===== config.mk =====
export PLATFORM = asap7
export DESIGN_NAME = ucie_ctl_sb_rx_deser_flat
export DESIGN_NICKNAME = d
export VERILOG_FILES = /design/src/rtl/ucie_ctl_sb_rx_deser_if.sv /design/src/rtl/ucie_ctl_sb_rx_deser.sv /design/src/flat_wrapper.sv
export SDC_FILE = /design/constraint.sdc
export NUM_CORES = 1
export LEC_CHECK = 0
export BUFFER_PORTS_ARGS = -buffer_cell BUFx2_ASAP7_75t_R
export CORE_ASPECT_RATIO = 1.2
export CORE_UTILIZATION = 60
export CORNER = BC
export DETAILED_ROUTE_END_ITERATION = 10
export GPL_ROUTABILITY_DRIVEN = 1
export PLACE_DENSITY = 0.85
export SETUP_SLACK_MARGIN = 15.0
export SLEW_MARGIN = 20
export SYNTH_ARGS = -nofsm -noshare
export SYNTH_HDL_FRONTEND = slang
export SYNTH_SLANG_ARGS = --single-unit

===== constraint.sdc =====
# times in ps, capacitances in fF
create_clock -name i_clk -period 460 [get_ports i_clk]
set_input_delay 46 -clock i_clk [delete_from_list [all_inputs] [get_ports i_clk]]
set_output_delay 46 -clock i_clk [all_outputs]
set_load 2 [all_outputs]

===== src/rtl/ucie_ctl_sb_rx_deser_if.sv =====
// ucie_ctl_sb_rx_deser_if: beat input and word output bundle of the sideband RX deserializer
//  pl_cfg/pl_cfg_vld              NC-bit config beat and its valid (driven by master)
//  received_data/count_done       last completed word and its one-cycle strobe
//  beat_cnt/busy/word_idx         partial-word progress and phase index of received_data
interface ucie_ctl_sb_rx_deser_if #(parameter int NC = 8);
  logic [NC-1:0] pl_cfg;
  logic          pl_cfg_vld;
  logic [31:0]   received_data;
  logic          count_done;
  logic [4:0]    beat_cnt;
  logic          busy;
  logic [1:0]    word_idx;
  modport master (output pl_cfg, pl_cfg_vld, input received_data, count_done, beat_cnt, busy, word_idx);
  modport slave (input pl_cfg, pl_cfg_vld, output received_data, count_done, beat_cnt, busy, word_idx);
endinterface


===== src/rtl/ucie_ctl_sb_rx_deser.sv =====
// ucie_ctl_sb_rx_deser: packs NC-bit sideband config beats (LSB beat first) into 32-bit phase words
//  i_clk, i_rst   clock, synchronous active-high reset
//  bus (slave)    pl_cfg/pl_cfg_vld in; received_data, count_done, beat_cnt, busy, word_idx out
//  Optional macro UCIE_SB_RX_WORD_IDX_EN builds the per-message phase index; otherwise word_idx is 0.
module ucie_ctl_sb_rx_deser #(
  parameter int NC = 8
) (
  input logic                  i_clk,
  input logic                  i_rst,
  ucie_ctl_sb_rx_deser_if.slave bus
);
  localparam int BEATS = 32 / NC;
  typedef enum logic {IDLE, COLLECT} state_t;
  state_t      state, state_nx;
  logic [31:0] shreg, word;
  logic [4:0]  cnt, cnt_nx;
  logic        last, done_nx;
  // The incoming beat is merged into the shift register at its final bit position,
  // so word is the completed word whenever the current beat is the last one.
  // With BEATS==1 cnt stays 0, last is always true and IDLE completes directly.
  always_comb begin
    word = shreg;
    word[cnt*NC +: NC] = bus.pl_cfg;
    last = (cnt == 5'(BEATS - 1));
    done_nx = bus.pl_cfg_vld && last;
    cnt_nx = (bus.pl_cfg_vld && !last) ? cnt + 5'd1 : 5'd0;
    state_nx = (bus.pl_cfg_vld && !last) ? COLLECT : IDLE;
  end
  always_ff @(posedge i_clk) begin
    if (i_rst) begin
      state <= IDLE;
      cnt <= '0;
      shreg <= '0;
      bus.received_data <= '0;
      bus.count_done <= 1'b0;
    end else begin
      state <= state_nx;
      cnt <= cnt_nx;
      if (bus.pl_cfg_vld && !last) shreg <= word;
      if (done_nx) bus.received_data <= word;
      bus.count_done <= done_nx;
    end
  end
  assign bus.beat_cnt = cnt;
  assign bus.busy = (state == COLLECT);
`ifdef UCIE_SB_RX_WORD_IDX_EN
  // nxt is the index the next completed word will carry; a valid-low cycle in IDLE
  // marks a message boundary and restarts numbering from 0.
  logic [1:0] idx, nxt;
  always_ff @(posedge i_clk) begin
    if (i_rst) begin
      idx <= '0;
      nxt <= '0;
    end else if (done_nx) begin
      idx <= nxt;
      nxt <= nxt + 2'd1;
    end else if (!bus.pl_cfg_vld && state == IDLE) begin
      idx <= '0;
      nxt <= '0;
    end
  end
  assign bus.word_idx = idx;
`else
  assign bus.word_idx = 2'b00;
`endif
endmodule


===== src/flat_wrapper.sv =====
// flat-port wrapper written by rule: the top's interface ports become plain ports
module ucie_ctl_sb_rx_deser_flat 
#(
  parameter int NC = 8
)
  (i_clk, i_rst, bus_pl_cfg, bus_pl_cfg_vld, bus_received_data, bus_count_done, bus_beat_cnt, bus_busy, bus_word_idx);
  ucie_ctl_sb_rx_deser_if #(.NC(NC)) bus_i ();
  input logic i_clk;
  input logic i_rst;
  input wire logic [$bits(bus_i.pl_cfg)-1:0] bus_pl_cfg;
  input wire logic [$bits(bus_i.pl_cfg_vld)-1:0] bus_pl_cfg_vld;
  output wire logic [$bits(bus_i.received_data)-1:0] bus_received_data;
  output wire logic [$bits(bus_i.count_done)-1:0] bus_count_done;
  output wire logic [$bits(bus_i.beat_cnt)-1:0] bus_beat_cnt;
  output wire logic [$bits(bus_i.busy)-1:0] bus_busy;
  output wire logic [$bits(bus_i.word_idx)-1:0] bus_word_idx;
  assign bus_i.pl_cfg = bus_pl_cfg;
  assign bus_i.pl_cfg_vld = bus_pl_cfg_vld;
  assign bus_received_data = bus_i.received_data;
  assign bus_count_done = bus_i.count_done;
  assign bus_beat_cnt = bus_i.beat_cnt;
  assign bus_busy = bus_i.busy;
  assign bus_word_idx = bus_i.word_idx;
  ucie_ctl_sb_rx_deser #(.NC(NC)) u_core (.i_clk(i_clk), .i_rst(i_rst), .bus(bus_i));
endmodule

==> results of run 1 <==
[through the flow]
stage          std cells  setup slack, ps
3_3_place_gp         391            207.7
2_1_floorplan        299            289.2
3_5_place_dp         391            203.1
6_report             406            204.2
5_1_grt              406            198.7
4_1_cts              406            205.9
[worst max-delay path, cell delays in order (launching register included)]
cell and delay, ps:
DFFHQNx1 67, INVx2 17, OR5x1 77, BUFx3 47, AND2x2 25, OA21x2 16
[cell usage after synthesis (9+ instances only)]
library cell	n	share of area
AOI211x1	16	0.069
AO21x1	9	0.019
INVx1	40	0.043
AND2x2	26	0.056
BUFx2	12	0.022
OAI21x1	14	0.040
OR3x1	15	0.032
NOR2x1	17	0.037
OA21x2	32	0.081
NAND2x1	12	0.026
DFFHQNx1	63	0.45
[power by group]
| part | switching [mW] | total [mW] | internal [mW] |
|---|---|---|---|
| clock network | 0.0729 | 0.161 | 0.0881 |
| logic | 0.0170 | 0.0263 | 0.00929 |
| registers | 0.00311 | 0.214 | 0.210 |
[cell families after synthesis]
group           count (synthesis)  share of synthesized area
compound gates                 73                     0.2159
xor+xnor                        2                   0.007942
buf+inv                        64                     0.1018
flops                          63                     0.4549
other cells                     1                   0.001083
simple gates                   95                     0.2184
[worst paths after layout]
check	startpoint	endpoint	slack (ps)	cells past startpoint
worst max-delay path	u_core.bus.beat_cnt[4]	u_core.bus.received_data[10]	204	5
worst min-delay path	bus_pl_cfg_vld	u_core.bus.beat_cnt[1]	15	2
worst max register to register	u_core.bus.beat_cnt[4]	u_core.bus.received_data[10]	204	5
worst min register to register	u_core.bus.received_data[6]	u_core.bus.received_data[6]	41	1
[layout make-up]
type | count | area [um2] | area share
Sequential cell | 63 | 18.37 | 0.4040
Multi-Input combinational cell | 170 | 17.86 | 0.3928
Timing Repair Buffer | 51 | 3.747 | 0.08240
Clock buffer | 14 | 1.662 | 0.03655
Tie cell | 2 | 0.08748 | 0.001924
Clock inverter | 1 | 0.07290 | 0.001603
Inverter | 41 | 1.808 | 0.03976
Tap cell | 64 | 1.866 | 0.04104
[layer usage]
metal,vias up,wire [um]
M1,1061,-
M4,37,65
M3,145,315
M7,-,0
M6,0,0
M5,0,28
M2,1339,256
[sequential cells by signal (all words and copies together) (netlist names)]
register and count:
u_core.bus.received_data 32, u_core.bus.beat_cnt 5, u_core.bus.busy 1, u_core.shreg 24
u_core.bus.count_done 1
==> results by group, run 1 <==
Run status
  – Outcome: completed

Detailed routing
  – Iter 0 DRT Violations: 42
  – DRC viols: 0
  – Drt total wl: 665 um
  – DRT antenna net count: 0
  – Drt pass-1 iters: 3
  – Avg WL per Cell: 1.638 um
  – Vias per inst: 6.360
  – Via count: 2,582

Logic synthesis
  – Yosys reg bits: 63
  – Top_reg_cell synth: DFFHQNx1
  – Async SR Flop Fraction: 0
  – Synth warn: 1
  – Cell area after synthesis: 40.39 um2
  – Syn Area/Cell: 0.1355 um2
  – Mapped Cells: 298
  – Post-synthesis sequential area ratio: 0.4549
  – Cell variety after synth: 26

GRT
  – GRT overflow: 0
  – Vias in the first global route: 2,426
  – Largest net degree at the start of global routing: 33
  – Tot GR Track Use: 0.08320
  – M2 usage: 0.1816
  – GRT M3 Usage: 0.1560
  – M4 Usage GRT: 0.03302
  – Gr busiest metal: M2
  – First-pass GRT wire length: 1.110 mm

Timing
  – Hold Fails Final Rpt: 0
  – Setup Total Neg Slack: 0 ps
  – Fmax: 3910 MHz
  – Final worst path period need: 255.8 ps
  – Worst-Margin Slew: 123.5 ps
  – Slew headroom: 0.6141
  – Final setup skew: 2.661 ps
  – Final setup viols: 0
  – Fin crit share: 0.5560
  – Slew Limit Fails: 0
  – Setup repair after global routing missed its margin: no
  – Hold WS: 14.62 ps

Floorplan
  – Row count: 32
  – Die width: 9.489 um
  – Die area: 104.3 um2
  – Chip height: 10.99 um
  – Ports: 52
  – Starting Density: 0.6273
  – Core Box Area: 64.39 um2

Cells and area
  – Final instance area: 45.48 um2
  – Net count, final: 349
  – P&R area growth vs syn: 12.60%
  – Share of layout cells above drive strength 1: 0.3947
  – Fill cell count: 324
  – Util after Layout: 0.7063
  – # diodes: 0
  – Most frequent cells in the layout: DFFHQNx1, BUFx2, INVx1
  – Commonest non-fill, non-tap cell in the layout: DFFHQNx1

Placement
  – Port bufs: 49
  – Routability cong.: 0.5341
  – DP Wirelength: 468.1 um
  – Cell Area, Placed: 43.74 um2

Clock tree
  – CTS Buffer Depth: 2
  – CTS Buf Count: 9
  – CTS sink count: 63
  – Skew-Pair Late Insertion Delay: 44 ps
  – Number of hold buffers added after cts: 0
  – Root buffer cell: BUFx2
  – Post-CTS Setup Bufs: 0
  – Clock transition at the registers of the reported paths: 22 ps
  – H-tree levels: 3
  – TritonCTS clock tree: done
  – Post-CTS sizing: 0

Worst setup path
  – Peak fanout along the critical path: 23
  – Endpoint class of the critical path: register
  – Critical Path AT: 302 ps
  – CP Launch Type: register
  – CP required: 506 ps
  – Kind of critical path: reg -> reg

Pwr
  – Leak pwr: 28.43 nW
  – Power Dens Cells: 8814 nW/um2
  – Worst vdd ir: 2.310 mV
  – Pwr Total: 0.4008 mW

Run
  – Maxcap violations: 0

Hold path
  – Worst Hold Class: in -> reg
(Power assumes the default switching activity.)
==> run 2: changes to the inputs <==
- CORE_UTILIZATION: 60 -> 51
- PLACE_DENSITY: 0.85 -> 0.77
- clock period: 460 -> 210 ps (I/O delays scaled with it)
==> run 2 against run 1 <==
Effect of this change:
- routed wire length grew 7.8%
- non-clock buffer count grew 19
- design area grew 3.8%
- global-route usage shrank 0.56 points
- critical path depth shrank 1
- worst setup slack lost 180 ps
- die area grew 14%
- combinational power grew 150%
- critical path type unchanged
- critical endpoint is now u_core.bus.received_data[23]
- highest routed layer unchanged
==> results by group, run 2 (synthesized netlist as in run 1, its figures left out) <==
Worst setup path
  – CP required: 251 ps
  – Family with the most delay on the worst path: flip-flops
  – Kind of critical path: reg -> reg
  – Critical Path AT: 228 ps
  – CP Launch Type: register
  – Slowest cell on the critical path: DFFHQNx1
  – Peak fanout along the critical path: 17
  – Slowest stage delay, CP: 59 ps
  – Buf+Inv Stages, Crit Path: 1
  – CP cell instances: INVx1 -> AND4x2 -> OA21x2 -> AOI211x1
  – Endpoint class of the critical path: register

Pwr
  – Net Sw Frac: 0.2397
  – Leak pwr: 29.92 nW
  – Sequential share of power: 0.534
  – Psw: 0.2098 mW
  – Worst vdd ir: 5.005 mV
  – Clock network fraction of design power: 0.391
  – Internal: 0.6654 mW
  – Power Dens Cells: 18,530 nW/um2
  – Comb pwr share: 0.075

Clock tree
  – Number of hold buffers added after cts: 10
  – TritonCTS clock tree: done
  – Post-CTS Setup Bufs: 0
  – CTS sink count: 63
  – Clock transition at the registers of the reported paths: 23 ps
  – Root buffer cell: BUFx2
  – Post-CTS sizing: 0
  – CTS Buf Count: 9
  – Skew-Pair Late Insertion Delay: 45 ps
  – CTS Buffer Depth: 2
  – H-tree levels: 3

Detailed routing
  – Via count: 2,658
  – M3 wire len: 349 um
  – Routed wl M4: 68 um
  – Avg WL per Cell: 1.660 um
  – Drt total wl: 717 um
  – Iter 0 DRT Violations: 53
  – Vias per inst: 6.153
  – Drt pass-1 iters: 4
  – M2 WL: 266 um
  – DRC viols: 0
  – DRT antenna net count: 0

Timing
  – Final setup viols: 0
  – Hold Fails Final Rpt: 0
  – Fmax: 5331 MHz
  – Setup repair after global routing missed its margin: no
  – Slew headroom: 0.7589
  – Worst-Margin Slew: 77.16 ps
  – Final worst path period need: 187.6 ps
  – Final setup skew: 3.094 ps
  – Fin crit share: 0.8932
  – Slew Limit Fails: 0
  – Setup Total Neg Slack: 0 ps

Cells and area
  – P&R area growth vs syn: 16.93%
  – Fill cell count: 407
  – Largest Register: u_core.bus.received_data
  – Max reg flops: 32
  – Net count, final: 368
  – Share of layout cells above drive strength 1: 0.4282
  – Commonest non-fill, non-tap cell in the layout: BUFx2
  – Most frequent cells in the layout: BUFx2, DFFHQNx1, INVx1
  – Util after Layout: 0.6211
  – # diodes: 0

Floorplan
  – Die width: 10.12 um
  – Core Box Area: 76.03 um2
  – Die area: 118.9 um2
  – Row count: 35
  – Chip height: 11.75 um
  – Starting Density: 0.5312
  – Ports: 52

GRT
  – Tot GR Track Use: 0.07760
  – GRT overflow: 0
  – Vias in the first global route: 2,527
  – Largest net degree at the start of global routing: 32
  – First-pass GRT wire length: 1.157 mm

Placement
  – Routability cong.: 0.5331
  – Port bufs: 49
  – DP Wirelength: 500.3 um

Hold path
  – Worst Hold Class: in -> reg

Run
  – Maxcap violations: 0

Run status
  – Outcome: completed
-- run 2: cell count changes in the layout (fill, tap and decap cells not counted), sizes merged --
cell  previous run  this run
BUF             65        85
-- run 2: final timing paths --
| check | from | endpoint | slack [ps] | depth (start not counted) |
|---|---|---|---|---|
| max | u_core.bus.beat_cnt[0] | u_core.bus.received_data[23] | 22 | 4 |
| min | bus_pl_cfg[0] | u_core.shreg[0] | 10 | 4 |
| min reg2reg | u_core.bus.received_data[6] | u_core.bus.received_data[6] | 41 | 1 |
| max reg2reg | u_core.bus.beat_cnt[0] | u_core.bus.received_data[23] | 22 | 4 |
-- run 2: worst min-delay path, delay by kind of cell --
kind,cells,cell delay (ps)
buffers and inverters,2,25
AO/OA/AOI/OAI,1,7
AND/OR/NAND/NOR,1,13
-- run 2: per-stage QoR --
step | power, mW | setup WS (ps) | instances | hold slack [ps] | cell area [um2]
6_report | 0.8752 | 22.43 | 432 | 9.592 | 47.22
3_5_place_dp | 0.5472 | 23.25 | 405 | 38.05 | 44.73
3_3_place_gp | 0.5465 | 25.08 | 405 | 37.91 | 44.73
4_1_cts | 0.8754 | 25.73 | 431 | 0.5433 | 47.15
2_1_floorplan | 0.5341 | 39.19 | 299 | 20.46 | 40.43
5_1_grt | 0.8929 | 18.03 | 432 | 7.894 | 47.22
-- run 2: layout make-up --
class                   count  area [um2]  share of cell area
clock buffers              15       1.618             0.03427
clock inverters             1     0.07290            0.001544
inverters                  41       1.808             0.03828
multi-input cells         170       17.86              0.3782
flip-flops and latches     63       18.37              0.3890
well taps                  70       2.041             0.04322
tie cells                   2     0.08748            0.001852
repair buffers             70       5.365              0.1136
-- run 2: power by group through the flow --
stage | registers, mW | clock network (mW) | logic [mW]
floorplan | 0.484 | 0 | 0.0497
global placement | 0.486 | 0 | 0.0606
detailed placement | 0.486 | 0 | 0.0613
CTS | 0.468 | 0.342 | 0.0655
global route | 0.468 | 0.356 | 0.0689
finish | 0.468 | 0.342 | 0.0657
-- run 2: routing by layer --
layer / track usage / share of wire
M7: 0 / 0
M2: 0.1617 / 0.37
M6: 0 / 0
M5: 0.02953 / 0.043
M4: 0.03760 / 0.095
M3: 0.1519 / 0.49
==> run 3: changes to the inputs <==
--- a/config.mk
+++ b/config.mk
@@ -6,7 +6,8 @@
 export NUM_CORES = 1
 export LEC_CHECK = 0
+export ABC_AREA = 1
 export BUFFER_PORTS_ARGS = -buffer_cell BUFx2_ASAP7_75t_R
 export CORE_ASPECT_RATIO = 1.2
-export CORE_UTILIZATION = 51
+export CORE_UTILIZATION = 52
 export CORNER = BC
 export DETAILED_ROUTE_END_ITERATION = 10
--- a/constraint.sdc
+++ b/constraint.sdc
@@ -3,3 +3,3 @@
 set_input_delay 21 -clock i_clk [delete_from_list [all_inputs] [get_ports i_clk]]
 set_output_delay 21 -clock i_clk [all_outputs]
-set_load 2 [all_outputs]
+set_load 5 [all_outputs]
==> run 3 against run 2 <==
Effect of this change:
- worst setup slack worse by 3.0 ps
- die area up 20%
- register-to-register slack worse by 3 ps
- critical path depth up 2
- area after synthesis up 27%
- largest power group unchanged
==> results by group, run 3 <==
GRT
  – Tot GR Track Use: 0.08201
  – Vias in the first global route: 3,336
  – GRT overflow: 0
  – First-pass GRT wire length: 1.501 mm
  – Largest net degree at the start of global routing: 26

Logic synthesis
  – Cell taking the most area after synthesis: DFFHQNx1
  – Synth warn: 1
  – Cell area after synthesis: 51.42 um2
  – Most numerous cell in the Yosys netlist: INVx1
  – Mapped Cells: 418
  – Yosys reg bits: 63
  – Top_reg_cell synth: DFFHQNx1
  – Post-synthesis sequential area ratio: 0.3572
  – Syn Area/Cell: 0.1230 um2
  – Async SR Flop Fraction: 0
  – Top cells by area, synth: DFFHQNx1, OAI21x1, AOI21x1
  – Cell variety after synth: 23
  – Post-synth top cells: INVx1, OAI21x1, DFFHQNx1, AOI21x1, NOR2x1
  – Post-synth top area share: 0.3572

Clock tree
  – TritonCTS clock tree: done
  – CTS Buffer Depth: 2
  – CTS Buf Count: 9
  – H-tree levels: 3
  – Post-CTS Setup Bufs: 0
  – CTS sink count: 63
  – Clock transition at the registers of the reported paths: 15 ps
  – Root buffer cell: BUFx4
  – Skew-Pair Late Insertion Delay: 46 ps

Detailed routing
  – Vias per inst: 6.211
  – Routed wl M4: 73 um
  – DRT antenna net count: 0
  – Avg WL per Cell: 1.633 um
  – DRC viols: 0
  – M2 WL: 328 um
  – Drt pass-1 iters: 2
  – Drt total wl: 898 um
  – Via count: 3,416
  – Iter 0 DRT Violations: 44
  – M3 wire len: 466 um

Pwr
  – Pwr Total: 0.9676 mW
  – Worst vdd ir: 5.129 mV
  – Leak pwr: 33.85 nW
  – Power Dens Cells: 16,770 nW/um2

Timing
  – Final worst path period need: 190.6 ps
  – Setup Total Neg Slack: 0 ps
  – Fin crit share: 0.9074
  – Final setup skew: 2.788 ps
  – Hold Fails Final Rpt: 0
  – Slew Limit Fails: 0
  – Final setup viols: 0
  – Final setup margin: 19.44 ps
  – Setup repair after global routing missed its margin: no
  – Worst-Margin Slew: 77.75 ps
  – Fmax: 5248 MHz
  – Slew headroom: 0.7570

Cells and area
  – Fill cell count: 519
  – Max reg flops: 32
  – # diodes: 0
  – Largest Register: u_core.bus.received_data
  – Commonest non-fill, non-tap cell in the layout: INVx1
  – P&R area growth vs syn: 12.19%
  – Share of layout cells above drive strength 1: 0.2000
  – Most frequent cells in the layout: INVx1, OAI21x1, DFFHQNx1
  – Net count, final: 479

Worst setup path
  – Buf+Inv Stages, Crit Path: 1
  – Endpoint class of the critical path: register
  – Family with the most delay on the worst path: simple AND/OR/NAND/NOR gates
  – Slowest stage delay, CP: 54 ps
  – Peak fanout along the critical path: 24
  – CP cell instances: NAND2x2 -> NOR2x2 -> NAND3x2 -> BUFx4f -> OAI21x1 -> AOI21x1
  – CP required: 245 ps
  – Worst r2r path cells: 6
  – Critical Path AT: 225 ps
  – CP Launch Type: register
  – WP depth: 6
  – R2R setup slack: 19 ps
  – Kind of critical path: reg -> reg
  – Slowest cell on the critical path: DFFHQNx2

Run
  – Maxcap violations: 0

Floorplan
  – Row count: 40
  – Chip height: 12.89 um
  – Die area: 142.8 um2
  – Core Box Area: 97.39 um2
  – Ports: 52
  – Starting Density: 0.5280
  – Die width: 11.08 um

Run status
  – Outcome: completed

Placement
  – Port bufs: 49
  – DP Wirelength: 679 um
  – Pre-CTS worst setup slack: 14.42 ps
  – Routability cong.: 0.5317

Hold path
  – Worst Hold Class: in -> reg
  – Hold path cells: 4
[run 3: what timing repair did]
action | in CTS | in global routing
endpoints found under the setup margin | 0 | 24
hold buffers | 4 | 0
hold endpoints to repair | 8 | 0
resized for setup | 0 | 4
[run 3: power by group]
part / switching [mW] / total (mW) / internal [mW]
logic: 0.110 / 0.163 / 0.0524
registers: 0.0106 / 0.482 / 0.471
clock network: 0.155 / 0.323 / 0.168
[run 3: metrics by stage]
step                      cells  utilization  instance area, um2  hold slack, ps
final                       550       0.5924               57.69           5.879
after global routing        550       0.5924               57.69           4.400
after CTS                   550       0.5918               57.63           4.844
after detailed placement    533       0.5734               55.84           36.73
after global placement      533       0.5734               55.84           35.99
after floorplan             419            -               51.47           23.57
[run 3: worst paths after layout]
path	end	from
min reg2reg	u_core.bus.received_data[31]	u_core.bus.received_data[31]
max reg2reg	u_core.bus.received_data[31]	u_core.bus.beat_cnt[3]
min	u_core.bus.received_data[31]	bus_pl_cfg[7]
max	u_core.bus.received_data[31]	u_core.bus.beat_cnt[3]
[run 3: final cells by class]
type | instances | area [um2] | area share
sequential | 63 | 18.39 | 0.3187
timing repair buffer | 67 | 5.234 | 0.09073
tap | 80 | 2.333 | 0.04043
clock buffer | 13 | 1.502 | 0.02603
tie | 2 | 0.08748 | 0.001516
multi-input combinational | 246 | 26.58 | 0.4607
inverter | 79 | 3.572 | 0.06192
[run 3: metal layers]
metal | global-route usage | vias to the layer above | part of all wire
M1 | - | 1425 | -
M2 | 0.1659 | 1800 | 0.37
M3 | 0.1711 | 152 | 0.52
M4 | 0.03319 | 39 | 0.081
M5 | 0.02927 | 0 | 0.033
M6 | 0 | 0 | 0
M7 | 0 | - | 0
[run 3: cells by family after synthesis]
| kind of cell | after synthesis | synth area share |
|---|---|---|
| AO/OA/AOI/OAI | 132 | 0.2920 |
| XOR/XNOR | 1 | 0.003119 |
| buffers and inverters | 108 | 0.1250 |
| flip-flops | 63 | 0.3572 |
| other | 1 | 0.0008506 |
| AND/OR/NAND/NOR | 113 | 0.2217 |
[run 3: tightest hold or removal path, stage by stage]
cell and delay, ps:
BUFx2 10, BUFx2 16, OAI21x1 10, AOI21x1 6
